File: config.mk
export PLATFORM = ihp-sg13g2
export DESIGN_NAME = write_back
export DESIGN_NICKNAME = d
export VERILOG_FILES = /design/src/rtl/write_back.sv
export SDC_FILE = /design/constraint.sdc
export NUM_CORES = 2
export LEC_CHECK = 0
export BUFFER_PORTS_ARGS = -buffer_cell sg13g2_buf_4
export CORE_AREA = 18 18 548 551
export CTS_BUF_LIST = sg13g2_buf_16
export CTS_CLUSTER_DIAMETER = 30
export DETAILED_ROUTE_END_ITERATION = 6
export DIE_AREA = 0 0 566 569
export PLACE_DENSITY = 0.72
export REMOVE_ABC_BUFFERS = 1
export SLEW_MARGIN = 20
export SYNTH_ARGS = -nofsm -noshare
export SYNTH_HDL_FRONTEND = slang
export SYNTH_SLANG_ARGS = --single-unit
File: constraint.sdc
create_clock -name clk_i -period 60.5 [get_ports clk_i]
set_clock_uncertainty 0.15 [all_clocks]
set_input_delay 3.025 -clock clk_i [delete_from_list [all_inputs] [get_ports clk_i]]
set_output_delay 3.025 -clock clk_i [all_outputs]
set_load 0.02 [all_outputs]
File: src/rtl/write_back.sv
// Write-back stage: W pipeline register, architectural register file,
// sticky halt flag and retired-instruction counter.
module write_back #(
    parameter int XLEN  = 64,
    parameter int NREGS = 15
) (
    input  logic            clk_i,
    input  logic            rst_i,
    input  logic            W_stall_i,
    input  logic            W_bubble_i,
    input  logic [3:0]      M_icode_i,
    input  logic [2:0]      M_stat_i,
    input  logic [XLEN-1:0] M_valE_i,
    input  logic [XLEN-1:0] m_valM_i,
    input  logic [3:0]      M_dstE_i,
    input  logic [3:0]      M_dstM_i,
    input  logic [3:0]      d_srcA_i,
    input  logic [3:0]      d_srcB_i,
    output logic [XLEN-1:0] d_rvalA_o,
    output logic [XLEN-1:0] d_rvalB_o,
    output logic [3:0]      W_dstE_o,
    output logic [3:0]      W_dstM_o,
    output logic [XLEN-1:0] W_valE_o,
    output logic [XLEN-1:0] W_valM_o,
    output logic [3:0]      W_icode_o,
    output logic [2:0]      stat_o,
    output logic            halted_o,
    output logic [31:0]     retire_cnt_o
);

    localparam logic [3:0] RNONE = 4'hF;
    localparam logic [3:0] INOP  = 4'h1;
    localparam logic [2:0] SAOK  = 3'd1;
    localparam logic [2:0] SHLT  = 3'd2;
    localparam logic [2:0] SADR  = 3'd3;
    localparam logic [2:0] SINS  = 3'd4;

    logic            w_valid_q;
    logic [3:0]      w_icode_q;
    logic [2:0]      w_stat_q;
    logic [XLEN-1:0] w_valE_q;
    logic [XLEN-1:0] w_valM_q;
    logic [3:0]      w_dstE_q;
    logic [3:0]      w_dstM_q;

    logic            halted_q;
    logic [31:0]     retire_cnt_q;
    logic            counted_q;

    logic [XLEN-1:0] regs_rd [NREGS];

    logic retire_ok;
    logic fault;

    assign retire_ok = w_valid_q && (w_stat_q == SAOK) && !halted_q;
    assign fault     = w_valid_q &&
                       ((w_stat_q == SHLT) || (w_stat_q == SADR) || (w_stat_q == SINS));

    // Stall has priority over bubble.
    always_ff @(posedge clk_i or posedge rst_i) begin
        if (rst_i) begin
            w_valid_q <= 1'b0;
            w_icode_q <= INOP;
            w_stat_q  <= SAOK;
            w_valE_q  <= '0;
            w_valM_q  <= '0;
            w_dstE_q  <= RNONE;
            w_dstM_q  <= RNONE;
        end else if (!W_stall_i) begin
            if (W_bubble_i) begin
                w_valid_q <= 1'b0;
                w_icode_q <= INOP;
                w_stat_q  <= SAOK;
                w_valE_q  <= '0;
                w_valM_q  <= '0;
                w_dstE_q  <= RNONE;
                w_dstM_q  <= RNONE;
            end else begin
                w_valid_q <= 1'b1;
                w_icode_q <= M_icode_i;
                w_stat_q  <= M_stat_i;
                w_valE_q  <= M_valE_i;
                w_valM_q  <= m_valM_i;
                w_dstE_q  <= M_dstE_i;
                w_dstM_q  <= M_dstM_i;
            end
        end
    end

    // One register per ID; port M is checked first so it wins on a shared destination.
    for (genvar gi = 0; gi < NREGS; gi++) begin : g_reg
        logic [XLEN-1:0] r_q;

        always_ff @(posedge clk_i or posedge rst_i) begin
            if (rst_i) begin
                r_q <= '0;
            end else if (retire_ok && (w_dstM_q == 4'(gi))) begin
                r_q <= w_valM_q;
            end else if (retire_ok && (w_dstE_q == 4'(gi))) begin
                r_q <= w_valE_q;
            end
        end

        assign regs_rd[gi] = r_q;
    end

    always_comb begin
        d_rvalA_o = '0;
        d_rvalB_o = '0;
        if ((d_srcA_i != RNONE) && (int'(d_srcA_i) < NREGS)) begin
            d_rvalA_o = regs_rd[d_srcA_i];
        end
        if ((d_srcB_i != RNONE) && (int'(d_srcB_i) < NREGS)) begin
            d_rvalB_o = regs_rd[d_srcB_i];
        end
    end

    // counted_q remembers that the instruction held in W was already counted.
    always_ff @(posedge clk_i or posedge rst_i) begin
        if (rst_i) begin
            retire_cnt_q <= '0;
            counted_q    <= 1'b0;
            halted_q     <= 1'b0;
        end else begin
            if (retire_ok && !counted_q) begin
                retire_cnt_q <= retire_cnt_q + 32'd1;
            end
            counted_q <= W_stall_i && (counted_q || retire_ok);
            if (fault) begin
                halted_q <= 1'b1;
            end
        end
    end

    assign W_dstE_o     = w_dstE_q;
    assign W_dstM_o     = w_dstM_q;
    assign W_valE_o     = w_valE_q;
    assign W_valM_o     = w_valM_q;
    assign W_icode_o    = w_icode_q;
    assign stat_o       = w_stat_q;
    assign halted_o     = halted_q;
    assign retire_cnt_o = retire_cnt_q;

endmodule

==> results.txt <==
The final reports fail on max-fanout violations. After the first detailed-routing iteration, the DRC count stood at 6768. The post-synthesis instance area was 0.1229 mm2.

The inserted tap cell count came out at 0. Port buffering added 458 buffers. Entering global routing, the biggest net connects 17 pins.

The synthesized design contains 1138 register bits. In the global route stage, Metal4 resource usage came out at 2.436%. The flow ran to the end, but the final reports show violations. The first global-routing pass estimated 538800 um of wire.

The final hold violation count was 0; the area growth from synthesis to layout was 20.57%. Setup repair after global routing left no endpoint under its margin. The worst-case hold slack was 0.1463 ns; the summed negative setup slack over all endpoints was 0 ns. Total power for the finished layout comes to 3.074 mW. The initialized floorplan defines 140 standard-cell rows. The area occupied by registers came out at 0.05575 mm2. The post-detailed-placement cell area is 0.1261 mm2. Setup violations remaining at the end of the flow were counted as 0. The count of unresolved DRC violations after routing is 0, and the actual transition at the worst max-transition pin is 1.041 ns. Sorting the synthesized cells by area gives the leading types as sg13g2_dfrbpq_1 (45%), sg13g2_a221oi_1 (11%), sg13g2_mux4_1 (9.9%). Derived from the worst setup path, the maximum achievable clock frequency is 0.1058 GHz. The critical path contains buffers and inverters numbering 8 combined. The final routed wire length divided by cell count is 49.12 um. The worst register-to-register path begins at stat_o[2]$_DFFE_PP0N_. The layout filler cell count is 14.44k.

In the final layout, the share of cells above drive strength 1 is 14.02%. The worst hold path belongs to the class register to register. The number of H-tree branching levels is 6, and the overall routed net length is 378100 um. The number of max-fanout violations in the final report is 1.

Max-cap violations in this run came to 0. The HPWL after detailed placement is 282700 um, and the floorplan die area is 0.3221 mm2. For the global-route usage over all layers, the log shows 14.50%. The run gives 52.91% as the utilization after layout.

The synthesized design spends more area on one cell type than any other, namely sg13g2_dfrbpq_1. The number of clock buffers added by TritonCTS is 413. The clock reaches the later pin of the worst-skew pair after 0.45 ns. For this design, the sink count on the clock tree is 1138. The initial utilization of the core area, before any placement, comes to 43.88%. The logs give 62.17k for the via count of the first global-routing pass and 5 for the detailed-routing iteration count for the pre-antenna-repair pass. The quantity of hold-fixing buffers added after cts is 0. The most heavily used metal layer in global routing is Metal2. Ranked by instance count, the synthesized netlist is headed by sg13g2_dfrbpq_1 (1138), sg13g2_a21oi_1 (1090), sg13g2_a221oi_1 (960).

Detailed routing inserted a total of 64.80k vias. For this run, the slowest stage of the critical path takes 0.44 ns. Measured along the x axis, the die boundary spans 566 um. The number of different library cells used by synthesis comes to 33. The worst-case setup margin in the final layout is 51.05 ns, and the max-slew violation total from the final report is 0.

The post-cts resize count was 0. Along the worst path, the maximum fanout reaches 8. The tools report the post-placement worst setup slack as 51.13 ns. The number of placed instances, taps included, is 7019. The startpoint of the tightest hold check path is W_valM_o[43]$_DFFE_PP0N_. Dividing the synthesized area by the synthesized cell count gives 19.02 um2. Pin placement for this block handled 459 I/O pins. The number of instances in the synthesized netlist came out at 6465.

The Metal3 track demand over resource came out at 23.36%. After global routing the overflow that remains totals 0. The run gives 45.35% as the sequential share of the synthesized area.

With fillers left out, the area of the finished cells amounts to 0.1482 mm2. In the routed layout, each cell is associated on average with a via count of 8.418. Summed over all cells, the static leakage comes to 9559 nW. For the global routing Metal2 resource utilization, the log shows 32.98%.

The root buffer selected by CTS was sg13g2_buf_16. The run gives 1.098 mV as the maximum ir drop on the vdd rail. The gate family responsible for the most delay along the worst path is buffers and inverters. The worst setup path is captured at a primary output. After layout, the worst path uses 15.62% of the clock period. In this run the post-CTS setup repair buffer count came out at 0. At the worst endpoint, the required time is 57.32 ns.

From bottom edge to top edge, the die measures 569 um. For this run, the leading register cell type out of synthesis is sg13g2_dfrbpq_1. The cell with the biggest individual delay on the critical path is sg13g2_buf_1. The worst setup path is launched from an input pin. The critical path goes through buf_4 -> buf_1 -> buf_1 -> buf_1 -> buf_1 -> buf_1 -> buf_1 -> mux4_1 -> mux2_1 -> nor2_1 -> a21oi_1 -> buf_4. The multi-input gate area in the final layout is 0.05421 mm2. For the count of warnings emitted by yosys, the log shows 1. In this run the power density over the cells is 20.74 mW/mm2.

Launching instance or port of the critical path: d_srcB_i[0]. Yosys instantiated no cell more often than sg13g2_dfrbpq_1. Post-layout instance count excluding filler cells: 7697.

For the worst setup path, the data arrival time is 6.27 ns. Number of antenna violations at the first check in global routing: 0. After the last flow step, the layout net total stands at 7589. The dominant cell type by count on the critical path is sg13g2_buf_1. Area fraction of the dominant cell type after synthesis: 45.35%.

Clock transition at the register clock pins on the worst setup and hold paths after CTS: 0.02 ns. Classification of the worst setup path: input pin to primary output. The detail route stage leaves a number of antenna-violating nets equal to 0. For the floorplan core area, the log shows 0.2802 mm2. TritonCTS built the clock tree. Subtracting the final worst setup slack from the clock period gives 9.449 ns. Routability-driven placement congestion ratio: 0.5729. In this run the deepest clock path goes through 4 buffers. Headroom to the max-slew limit came out at 58.48%.
-- registers in the layout, indices dropped and copies added (netlist names) --
name and cells:
W_valE_o 64, stat_o 3, W_valM_o 64, W_dstM_o 4, W_dstE_o 4, counted_q 1, halted_o 1, retire_cnt_o 32
w_valid_q 1, g.r_q 960, W_icode_o 4
-- worst paths after layout --
path | endpoint | slack [ns] | depth (start not counted)
worst max-delay path | d_rvalB_o[2] | 51.05 | 12
worst min-delay path | W_valM_o[43]$_DFFE_PP0N_ | 0.15 | 2
worst max register to register | g_reg[11].r_q[42]$_DFFE_PP0P_ | 56.84 | 12
worst min register to register | W_valM_o[43]$_DFFE_PP0N_ | 0.15 | 2
max in group asynchronous | g_reg[11].r_q[34]$_DFFE_PP0P_ | 54.81 | 13
min in group asynchronous | W_valE_o[31]$_DFFE_PP0N_ | 2.78 | 2
-- worst min-delay path, delay by kind of cell, from the launching register on --
| family | cells | cell delay (ns) |
|---|---|---|
| simple gates | 1 | 0.04 |
| compound gates | 1 | 0.04 |
| flops | 1 | 0.18 |
-- cells in the final DEF (no fill, tap or decap), drive strengths merged, types with 135 or more instances in the layout --
| cell type | n |
|---|---|
| mux4 | 321 |
| buf | 2154 |
| mux2 | 253 |
| a22oi | 258 |
| and2 | 324 |
| inv | 311 |
| nand2b | 135 |
| nand2 | 285 |
| dfrbpq | 1138 |
| a221oi | 960 |
| o21ai | 198 |
| a21oi | 1090 |
-- area by class of cell --
type	count	area share (%)
flip-flops and latches	1138	37.61
multi-input cells	4093	36.57
clock buffers	449	13.74
repair buffers	1705	10.59
clock inverters	228	1.186
inverters	83	0.3048
diodes	1	0.003672
-- kinds of logic after synthesis --
| group | after synthesis | synth area share (%) |
|---|---|---|
| buffers and inverters | 1234 | 10.57 |
| multiplexers | 574 | 13.68 |
| XOR/XNOR | 32 | 0.3778 |
| AND/OR/NAND/NOR | 971 | 6.804 |
| AO/OA/AOI/OAI | 2516 | 23.22 |
| flip-flops | 1138 | 45.35 |
-- per-layer routing --
layer   wire, um  part of all wire [%]
Metal2    162500                    43
Metal3    167800                    44
Metal4     44570                    12
Metal5      3262                  0.86
-- report_power, final --
part / internal (mW) / total (mW) / switching (mW)
Sequential: 1.19 / 1.27 / 0.0802
Clock: 1.10 / 1.50 / 0.394
Combinational: 0.158 / 0.304 / 0.145
(Power assumes the default switching activity.)
